[config.mk]
export PLATFORM = ihp-sg13g2
export DESIGN_NAME = chunked_adder
export DESIGN_NICKNAME = d
export VERILOG_FILES = /design/src/rtl/chunked_adder.sv
export SDC_FILE = /design/constraint.sdc
export NUM_CORES = 1
export LEC_CHECK = 0
export ABC_CLOCK_PERIOD_IN_PS = 1860
export BUFFER_PORTS_ARGS = -buffer_cell sg13g2_buf_2
export CAP_MARGIN = 20
export CELL_PAD_IN_SITES_DETAIL_PLACEMENT = 2
export CELL_PAD_IN_SITES_GLOBAL_PLACEMENT = 2
export CORE_MARGIN = 30
export CORE_UTILIZATION = 35
export DETAILED_ROUTE_END_ITERATION = 12
export PLACE_DENSITY = 0.75
export SYNTH_ARGS = -nofsm -noshare
export SYNTH_HDL_FRONTEND = slang
export SYNTH_SLANG_ARGS = --single-unit
[constraint.sdc]
create_clock -name clk -period 1.86 [get_ports clk]
set_input_delay 0.558 -clock clk [delete_from_list [all_inputs] [get_ports clk]]
set_output_delay 0.558 -clock clk [all_outputs]
set_load 0.1 [all_outputs]
[src/rtl/chunked_adder.sv]
// Multi-cycle add/subtract unit: one shared CHUNK-bit adder slice walks the
// operands LSB-chunk first behind a start/done handshake, producing sum and flags.
module chunked_adder #(
    parameter int unsigned WIDTH = 8,
    parameter int unsigned CHUNK = 1
) (
    input  logic             clk,
    input  logic             rst_n,
    input  logic             start,
    input  logic [WIDTH-1:0] a,
    input  logic [WIDTH-1:0] b,
    input  logic             c_in,
    input  logic             sub,
    output logic             busy,
    output logic             done,
    output logic [WIDTH-1:0] sum,
    output logic             c_out,
    output logic             ovf,
    output logic             zero
);

    localparam int unsigned NCHUNK = WIDTH / CHUNK;
    localparam int unsigned CW     = (NCHUNK > 1) ? $clog2(NCHUNK) : 1;
    localparam int unsigned SW     = CHUNK + 1;

    typedef enum logic [1:0] {
        IDLE = 2'd0,
        RUN  = 2'd1,
        DONE = 2'd2
    } state_t;

    state_t state, state_next;

    logic [WIDTH-1:0]       a_r, b_r, res_r;
    logic                   carry_r;
    logic [CW-1:0]          cnt;

    logic                   accept, last;
    logic [CHUNK-1:0]       a_lo, b_lo, s_lo;
    logic                   slice_cout, msb_cin;
    logic [WIDTH+CHUNK-1:0] res_cat;
    logic [WIDTH-1:0]       res_next;
    logic                   busy_next, done_next;

    // State register
    always_ff @(posedge clk or negedge rst_n) begin
        if (!rst_n) state <= IDLE;
        else        state <= state_next;
    end

    // Next-state logic; a start in the DONE cycle is taken just like in IDLE
    always_comb begin
        state_next = state;
        accept     = start && (state != RUN);
        last       = (cnt == CW'(NCHUNK - 1));
        case (state)
            IDLE:    if (start) state_next = RUN;
            RUN:     if (last)  state_next = DONE;
            DONE:    state_next = start ? RUN : IDLE;
            default: state_next = IDLE;
        endcase
    end

    // Output decode: handshake flags follow the state being entered
    always_comb begin
        busy_next = (state_next == RUN);
        done_next = (state_next == DONE);
    end

    // Shared adder slice on the low chunk of the shifting operand registers
    always_comb begin
        a_lo                 = a_r[CHUNK-1:0];
        b_lo                 = b_r[CHUNK-1:0];
        {slice_cout, s_lo}   = SW'(a_lo) + SW'(b_lo) + SW'(carry_r);
        msb_cin              = a_lo[CHUNK-1] ^ b_lo[CHUNK-1] ^ s_lo[CHUNK-1];
        res_cat              = {s_lo, res_r};
        res_next             = res_cat[WIDTH+CHUNK-1:CHUNK];
    end

    // Datapath and registered outputs
    always_ff @(posedge clk or negedge rst_n) begin
        if (!rst_n) begin
            a_r     <= '0;
            b_r     <= '0;
            res_r   <= '0;
            carry_r <= 1'b0;
            cnt     <= '0;
            busy    <= 1'b0;
            done    <= 1'b0;
            sum     <= '0;
            c_out   <= 1'b0;
            ovf     <= 1'b0;
            zero    <= 1'b0;
        end else begin
            busy <= busy_next;
            done <= done_next;
            if (accept) begin
                a_r     <= a;
                b_r     <= sub ? ~b : b;
                carry_r <= sub ? 1'b1 : c_in;
                cnt     <= '0;
            end else if (state == RUN) begin
                a_r     <= a_r >> CHUNK;
                b_r     <= b_r >> CHUNK;
                res_r   <= res_next;
                carry_r <= slice_cout;
                cnt     <= cnt + CW'(1);
                if (last) begin
                    sum   <= res_next;
                    c_out <= slice_cout;
                    ovf   <= msb_cin ^ slice_cout;
                    zero  <= (res_next == '0);
                end
            end
        end
    end

endmodule
# Word-level counts from Yosys, hierarchy flattened
# Index checks and enable logic that the tools add are counted.
# Widths: inputs -> output; s select.
# word_totals
ff_bits,43
wordCells,46
# classes
muxes,14
n_eq_ne,6
n_reduce_logical,6
bitwise_logic,5
addsub,3
# op_table
operator,count
$mux 8,5
$logic_not 8->1,1
$not 8->8,1
$mux 3,2
$pmux 2 s3,1
$eq 2x1->1 const B,2
$eq 2x2->1 const B,2
$mux 1,4
$mux 2,2
$add 3x1->3 const B,1
$eq 3x3->1 const B,1
$reduce_and 3->1,1
$xor 1x1->1,3
$add 1x1->2,1
$add 2x1->2,1
$logic_not 2->1,1
$ne 2x1->1 const B,1
$reduce_and 2->1,1
$reduce_bool 2->1,1
$logic_and 1x1->1,1
$not 1->1,1

# Longest topological paths before layout
# Gate-level depths: netlist of the first run.
# depth
ltp_word,4
depth_mapped,5

# Least setup slack after synthesis of the first run
# OpenSTA, ideal clock, no wires.
# synth_timing
path_kind,register -> register
startpoint,register busy (netlist name)
endpoint,register res_r[7]
path_stages_with_launch,4
path_slack_ns,0.693
synth_period_minus_slack_ns,1.167
t_required_ns,1.738
t_arrival_ns,1.045
setup_time_ns,0.122
cell_sequence,dfrbpq_1 > nor2b_2 > buf_2 > mux2_1
# synth_rtl
element,line,rtl
to (signal assigned),105,res_r <= res_next;
to (decl),34,"logic [WIDTH-1:0] a_r, b_r, res_r;"

# Worst setup path in the final report of the first run
# layout_timing
startpoint,register busy
endpoint,output busy
# layout_rtl
element,line,rtl
from (decl),14,"output logic busy,"
from (signal assigned),95,busy <= busy_next;
# No word-level cell between the ends.

==> metrics.md, run 1 <==
| Metric | Value |
|---|---|
| Outcome | `complete, no violations` |
| GRT Total Usage | `3.742%` |
| Worst EP required | `1.30 ns` |
| Largest net degree at the start of global routing | `9` |
| Net Count, Synth | `183` |
| Die area | `0.02509 mm^2` |
| Worst-skew pair later-pin latency | `0.23 ns` |
| Register share of total power | `54.5%` |
| Simple-gate share of the synthesized area | `10.71%` |
| Post-CTS Resized | `0` |
| Ranking of synthesized cells by area | `dfrbpq_1 58%, mux2_1 14%, a21oi_1 5.4%` |
| First-pass GRT wire length | `10330 um` |
| Worst-path clk slew | `0.04 ns` |
| Power per Cell Area | `903.7 mW/mm^2` |
| Max Clock Freq | `0.7982 GHz` |
| Overall Power | `3.478 mW` |
| Postcts setup bufs | `0` |
| DP HPWL | `5268 um` |
| Core Rows | `25` |
| Flop2flop setup slack | `0.71 ns` |
| Multi-input gate area | `0.001306 mm^2` |
| Crit-path max FO | `4` |
| Sw Share | `32.44%` |
| Share of layout cells above drive strength 1 | `20.93%` |
| CP top delay family | `buffers and inverters` |
| Post-synthesis compound-gate area fraction | `9.208%` |
| H-tree Lvls | `3` |
| Max-fanout violation count | `0` |
| XOR/XNOR share of the synthesized area | `4.711%` |
| RSZ-0062 raised after global routing | `false` |
| Clk pwr share | `10.5%` |
| Critical-path cell list | `buf_2` |
| CP Class | `reg -> out` |
| Via/cell ratio | `6.033` |
| Tapcells | `0` |
| Final nets | `238` |
| # fillers | `605` |
| LEAKAGE | `352.4 nW` |
| Port bufs | `33` |
| Max IR drop VDD | `6.018 mV` |
| Final Max Slew Viols | `0` |
| Synth warn | `1` |
| DRC Markers | `0` |
| Die Ht | `158.4 um` |
| Syn Area/Cell | `20.92 um^2` |
| Cell Area, Synth | `0.003389 mm^2` |
| Setup crit end kind | `output port` |
| WP buf/inv | `1` |
| Die Width | `158.4 um` |
| Hold_buf cts | `0` |
| Hold slack | `0.2912 ns` |
| CTS tree | `done` |
| Slowest-stage cell, CP | `buf_2` |
| Register area share after synthesis | `57.82%` |
| Register Area | `0.001960 mm^2` |
| Routed vias | `1297` |
| Logic gate share of total power | `35.0%` |
| Initial DRC Count | `65` |
| Final hold vios | `0` |
| Mux cell area share after synthesis | `13.92%` |
| Clk root buf | `buf_4` |
| Post-synth top area share | `57.82%` |
| Hold Crit Class | `reg -> reg` |
| Final period utilization | `67.36%` |
| NetSw | `1.128 mW` |
| GRT overflow | `0` |
| Wire per inst | `30.78 um` |
| Io pins | `34` |
| Largest family of logic cells by synthesized area | `multiplexers` |
| Vias in the first global route | `1507` |
| Core area | `0.009253 mm^2` |
| Routed wire length | `6617 um` |
| Antenna Nets Post-Route | `0` |
| Relative slew margins | `90.71%` |
| Setup crit start kind | `flop` |
| Internal power | `2.349 mW` |
| Metal3 wire length | `2998 um` |
| Max cap viols | `0` |
| Initial Utilization | `36.63%` |
| Cell taking the most area after synthesis | `dfrbpq_1` |
| Clock sinks | `40` |
| Initial antenna violation count | `0` |
| Critical path arrival | `0.69 ns` |
| Metal2 WL | `3568 um` |
| Setup tns final | `0 ns` |
| Area grow syn2layout | `13.54%` |
| Final Skew | `0.002970 ns` |
| Clock Tree Buf Depth | `2` |
| Number of library cell types mapped by synthesis | `25` |
| Gpl congestion | `0.4934` |
| 1st-pass router iterations | `4` |
| Max incr delay on CP | `0.24 ns` |
| # setup viols final | `0` |
| Worst-Margin Slew | `0.2328 ns` |
| Synth Register Bits | `40` |
| Ant. Diodes | `0` |
| Metal4 routed WL | `50 um` |
| CTS Buf Count | `9` |
| Syn Inst Count | `162` |
| Final min period | `1.253 ns` |
-- metrics by stage --
| stage | util [%] | setup slack [ns] | std cells | area [um^2] |
|---|---|---|---|---|
| detailed placement | 40.18 | 0.5147 | 206 | 3718 |
| floorplan | - | 0.6933 | 162 | 3389 |
| finish | 41.59 | 0.6071 | 215 | 3848 |
| global placement | 40.18 | 0.5791 | 206 | 3718 |
| CTS | 41.59 | 0.5772 | 215 | 3848 |
| global route | 41.59 | 0.5445 | 215 | 3848 |
-- synthesized netlist by cell type (all sizes together) --
| cell | count |
|---|---|
| a21o | 1 |
| a21oi | 20 |
| and2 | 1 |
| and3 | 1 |
| buf | 10 |
| dfrbpq | 40 |
| mux2 | 26 |
| nand2 | 9 |
| nand2b | 4 |
| nand3 | 1 |
| nand3b | 2 |
| nand4 | 1 |
| nor2 | 11 |
| nor2b | 9 |
| nor3 | 1 |
| nor4 | 1 |
| o21ai | 13 |
| xnor2 | 9 |
| xor2 | 2 |
-- worst paths after layout --
check	startpoint	end	depth (start not counted)
max	busy	busy	1
min	a_r[4]	a_r[3]	2
max reg2reg	busy	a_r[6]	5
min reg2reg	a_r[4]	a_r[3]	2
max in group asynchronous	rst_n	sum[7]	3
min in group asynchronous	rst_n	sum[6]	2
-- flip-flops by register name, summed over array words and instances (netlist names) --
| signal | flops |
|---|---|
| ovf | 1 |
| a_r | 8 |
| c_out | 1 |
| zero | 1 |
| sum | 8 |
| res_r | 7 |
| done | 1 |
| b_r | 8 |
| busy | 1 |
| cnt | 3 |
| carry_r | 1 |
-- final cells by class --
class / count / area share [%]
Sequential cell: 40 / 50.92
Multi-Input combinational cell: 112 / 33.95
Timing Repair Buffer: 54 / 11.74
Clock buffer: 9 / 3.395
-- cell families after synthesis --
| group | count (synthesis) |
|---|---|
| simple gates | 41 |
| mux | 26 |
| flops | 40 |
| buf+inv | 10 |
| compound gates | 34 |
| xor+xnor | 11 |
-- power groups by stage --
stage | Combinational (mW) | Clock, mW | Sequential (mW)
after floorplan | 0.597 | 0 | 2.27
after global placement | 1.20 | 0 | 1.90
after detailed placement | 1.23 | 0 | 1.91
after global routing | 1.31 | 0.406 | 1.93
final | 1.22 | 0.365 | 1.90
after CTS | 1.24 | 0.376 | 1.91
-- cells in the final DEF (no fill, tap or decap), types with 2 or more instances in the layout --
cell | Yosys | final
nor2b_1 | 8 | 8
dfrbpq_1 | 40 | 40
buf_2 | 6 | 33
a21oi_1 | 20 | 20
xor2_1 | 2 | 2
xnor2_1 | 9 | 9
nand2b_1 | 3 | 3
mux2_1 | 26 | 26
buf_1 | 1 | 21
nand2_1 | 9 | 9
nor2_1 | 10 | 10
o21ai_1 | 13 | 13
nand3b_1 | 2 | 2
buf_4 | 1 | 9
-- routing by layer --
metal	track usage, %	vias to the layer above	part of all wire, %
Metal5	0	-	0
Metal4	0	0	0.76
Metal3	5.856	4	45
Metal2	9.516	592	54
Metal1	-	701	-
-- worst register-to-register path: cells and delay by family (launching register included) --
| family | cells | stage delay [ns] |
|---|---|---|
| compound gates | 1 | 0.04 |
| buf+inv | 2 | 0.44 |
| flops | 1 | 0.22 |
| simple gates | 2 | 0.31 |
Note: power is estimated with default switching activity, not from simulation.
==> run 2: changes to the inputs <==
--- a/config.mk
+++ b/config.mk
@@ -5,7 +5,7 @@
 export SDC_FILE = /design/constraint.sdc
 export NUM_CORES = 1
 export LEC_CHECK = 0
-export ABC_CLOCK_PERIOD_IN_PS = 1860
+export ABC_CLOCK_PERIOD_IN_PS = 1300
 export BUFFER_PORTS_ARGS = -buffer_cell sg13g2_buf_2
 export CAP_MARGIN = 20
 export CELL_PAD_IN_SITES_DETAIL_PLACEMENT = 2
==> constraint.sdc (replaced) <==
create_clock -name clk -period 1.3 [get_ports clk]
set_input_delay 0.39 -clock clk [delete_from_list [all_inputs] [get_ports clk]]
set_output_delay 0.39 -clock clk [all_outputs]
set_load 0.1 [all_outputs]
==> run 2 against run 1 <==
Effect of this change: sequential share of layout area fell by 0.17 points; final cell count fell by 0.47%; largest power group unchanged; power rose by 44%; utilization rose by 0.14 points; combinational power rose by 44%; global-route usage barely moved; clock skew rose by 0.0029 ns; die area did not move; worst hold slack improved by 0.0014 ns; clock-buffer cell count did not move.
==> metrics.md, run 2 (synthesis gave the netlist of run 1 again) <==
| Metric | Value |
|---|---|
| Worst-path clk slew | `0.04 ns (about the same)` |
| Max IR drop VDD | `9.883 mV (was 6.018 mV)` |
| DRC Markers | `0 (unchanged)` |
| DP HPWL | `5317 um (was 5268 um)` |
| Port bufs | `33 (unchanged)` |
| First-pass GRT wire length | `10350 um (was 10330 um)` |
| Clk pwr share | `10.5% (about the same)` |
| Clock Tree Buf Depth | `2 (unchanged)` |
| Via/cell ratio | `6.121 (was 6.033)` |
| Io pins | `34 (unchanged)` |
| Final hold vios | `0 (unchanged)` |
| Most frequent cells in the layout | `40 x dfrbpq_1, 35 x buf_2, 26 x mux2_1, 20 x a21oi_1, 17 x buf_1 (was 40 x dfrbpq_1, 33 x buf_2, 26 x mux2_1, 21 x buf_1, 20 x a21oi_1)` |
| Crit-path max FO | `4 (unchanged)` |
| Clock sinks | `40 (unchanged)` |
| WP buf/inv | `1 (unchanged)` |
| Final core utilization | `41.73% (was 41.59%)` |
| Initial DRC Count | `76 (was 65)` |
| Routed wire length | `6701 um (was 6617 um)` |
| Relative slew margins | `90.86% (was 90.71%)` |
| Max-fanout violation count | `0 (unchanged)` |
| Logic gate share of total power | `35.2% (was 35.0%)` |
| Initial Utilization | `36.63% (unchanged)` |
| Register share of total power | `54.3% (was 54.5%)` |
| RSZ-0062 raised after global routing | `false (unchanged)` |
| Final min period | `1.073 ns` |
| Largest net degree at the start of global routing | `9 (unchanged)` |
| Critical path arrival | `0.68 ns (was 0.69 ns)` |
| Final period utilization | `82.56%` |
| Slowest-stage cell, CP | `buf_2 (unchanged)` |
| Hold_buf cts | `0 (unchanged)` |
| Share of layout cells above drive strength 1 | `22.43% (was 20.93%)` |
| Routed vias | `1310 (was 1297)` |
| Setup crit start kind | `flop (unchanged)` |
| Ant. Diodes | `0 (unchanged)` |
| Power per Cell Area | `1295 mW/mm^2 (was 903.7 mW/mm^2)` |
| Max cap viols | `0 (unchanged)` |
| Worst EP required | `0.91 ns (was 1.30 ns)` |
| Sw Share | `32.30% (was 32.44%)` |
| Internal power | `3.385 mW (was 2.349 mW)` |
| 1st-pass router iterations | `2 (was 4)` |
| Critical-path cell list | `buf_2 (unchanged)` |
| # setup viols final | `0 (unchanged)` |
| Initial antenna violation count | `0 (unchanged)` |
| GRT overflow | `0 (unchanged)` |
| CTS Buf Count | `9 (unchanged)` |
| Max Clock Freq | `0.9317 GHz` |
| Setup tns final | `0 ns (unchanged)` |
| Setup crit end kind | `output port (unchanged)` |
| Die Width | `158.4 um (unchanged)` |
| Beginning of the critical path | `busy (unchanged)` |
| Pre-CTS WS | `0.2416 ns (was 0.5147 ns)` |
| CTS tree | `done (unchanged)` |
| Final nets | `237 (was 238)` |
| Die Ht | `158.4 um (unchanged)` |
| Area grow syn2layout | `13.92% (was 13.54%)` |
| LEAKAGE | `353.0 nW (was 352.4 nW)` |
| # fillers | `595 (was 605)` |
| Outcome | `complete, no violations (unchanged)` |
| Most common cell after layout, fill and taps aside | `dfrbpq_1 (unchanged)` |
| Hold Crit Class | `reg -> reg (unchanged)` |
| Setup ws final | `0.2267 ns (was 0.6071 ns)` |
| Tapcells | `0 (unchanged)` |
| Max incr delay on CP | `0.24 ns (about the same)` |
| Worst-skew pair later-pin latency | `0.23 ns (about the same)` |
| Core Rows | `25 (unchanged)` |
| Overall Power | `5.000 mW (was 3.478 mW)` |
| Gpl congestion | `0.4992 (was 0.4934)` |
| CP top delay family | `buffers and inverters (unchanged)` |
| Post-CTS Resized | `0 (unchanged)` |
| Die area | `0.02509 mm^2 (unchanged)` |
| Hold Startpoint | `a_r[1] (was a_r[4])` |
| Wire per inst | `31.31 um (was 30.78 um)` |
| Final Skew | `0.005917 ns (was 0.002970 ns)` |
| Reg2reg start | `cnt[0] (was busy)` |
| Clk root buf | `buf_4 (unchanged)` |
| Postcts setup bufs | `0 (unchanged)` |
| CP Class | `reg -> out (unchanged)` |
| Core area | `0.009253 mm^2 (unchanged)` |
| Vias in the first global route | `1454 (was 1507)` |
| NetSw | `1.615 mW (was 1.128 mW)` |
| Largest regs | `a_r (8), b_r (8), sum (8) (unchanged)` |
| GRT Total Usage | `3.707% (was 3.742%)` |
| H-tree Lvls | `3 (unchanged)` |
| Antenna Nets Post-Route | `0 (unchanged)` |
| Worst-Margin Slew | `0.2292 ns (was 0.2328 ns)` |
| Final Max Slew Viols | `0 (unchanged)` |
[run 2: changes by cell type in the layout (fill, tap and decap cells not counted)]
cell / change
buf_8: +1
buf_1: -4
buf_2: +2
[run 2: final cells by class]
class / count / area (um^2) / area share (%)
multi-input cells: 112 / 1306 / 33.83
clock buffers: 9 / 130.6 / 3.383
flip-flops and latches: 40 / 1960 / 50.75
repair buffers: 53 / 464.5 / 12.03
[run 2: final timing paths]
path,end,slack (ns),depth (start not counted)
max in group asynchronous,cnt[1],0.60,2
max,busy,0.23,1
min reg2reg,a_r[0],0.29,2
max reg2reg,sum[5],0.25,4
min,a_r[0],0.29,2
min in group asynchronous,cnt[0],0.41,1
[run 2: layer usage]
metal,vias up,GRT usage [%],wire length (um)
Metal3,0,5.856,3012
Metal2,616,9.359,3689
Metal4,0,0,0
Metal5,-,0,0
Metal1,694,-,-
[run 2: through the flow]
| stage | hold slack [ns] | std cells | area (um^2) |
|---|---|---|---|
| final | 0.2925 | 214 | 3861 |
| after global routing | 0.3109 | 214 | 3861 |
| after CTS | 0.2976 | 214 | 3861 |
| after detailed placement | 0.2864 | 205 | 3730 |
| after global placement | 0.2696 | 205 | 3730 |
| after floorplan | 0.2605 | 162 | 3389 |
[run 2: power groups by stage]
stage / logic [mW] / clock network (mW) / registers, mW
finish: 1.76 / 0.525 / 2.71
CTS: 1.79 / 0.542 / 2.73
global route: 1.88 / 0.584 / 2.77
global placement: 1.74 / 0 / 2.71
floorplan: 0.854 / 0 / 3.25
detailed placement: 1.78 / 0 / 2.75
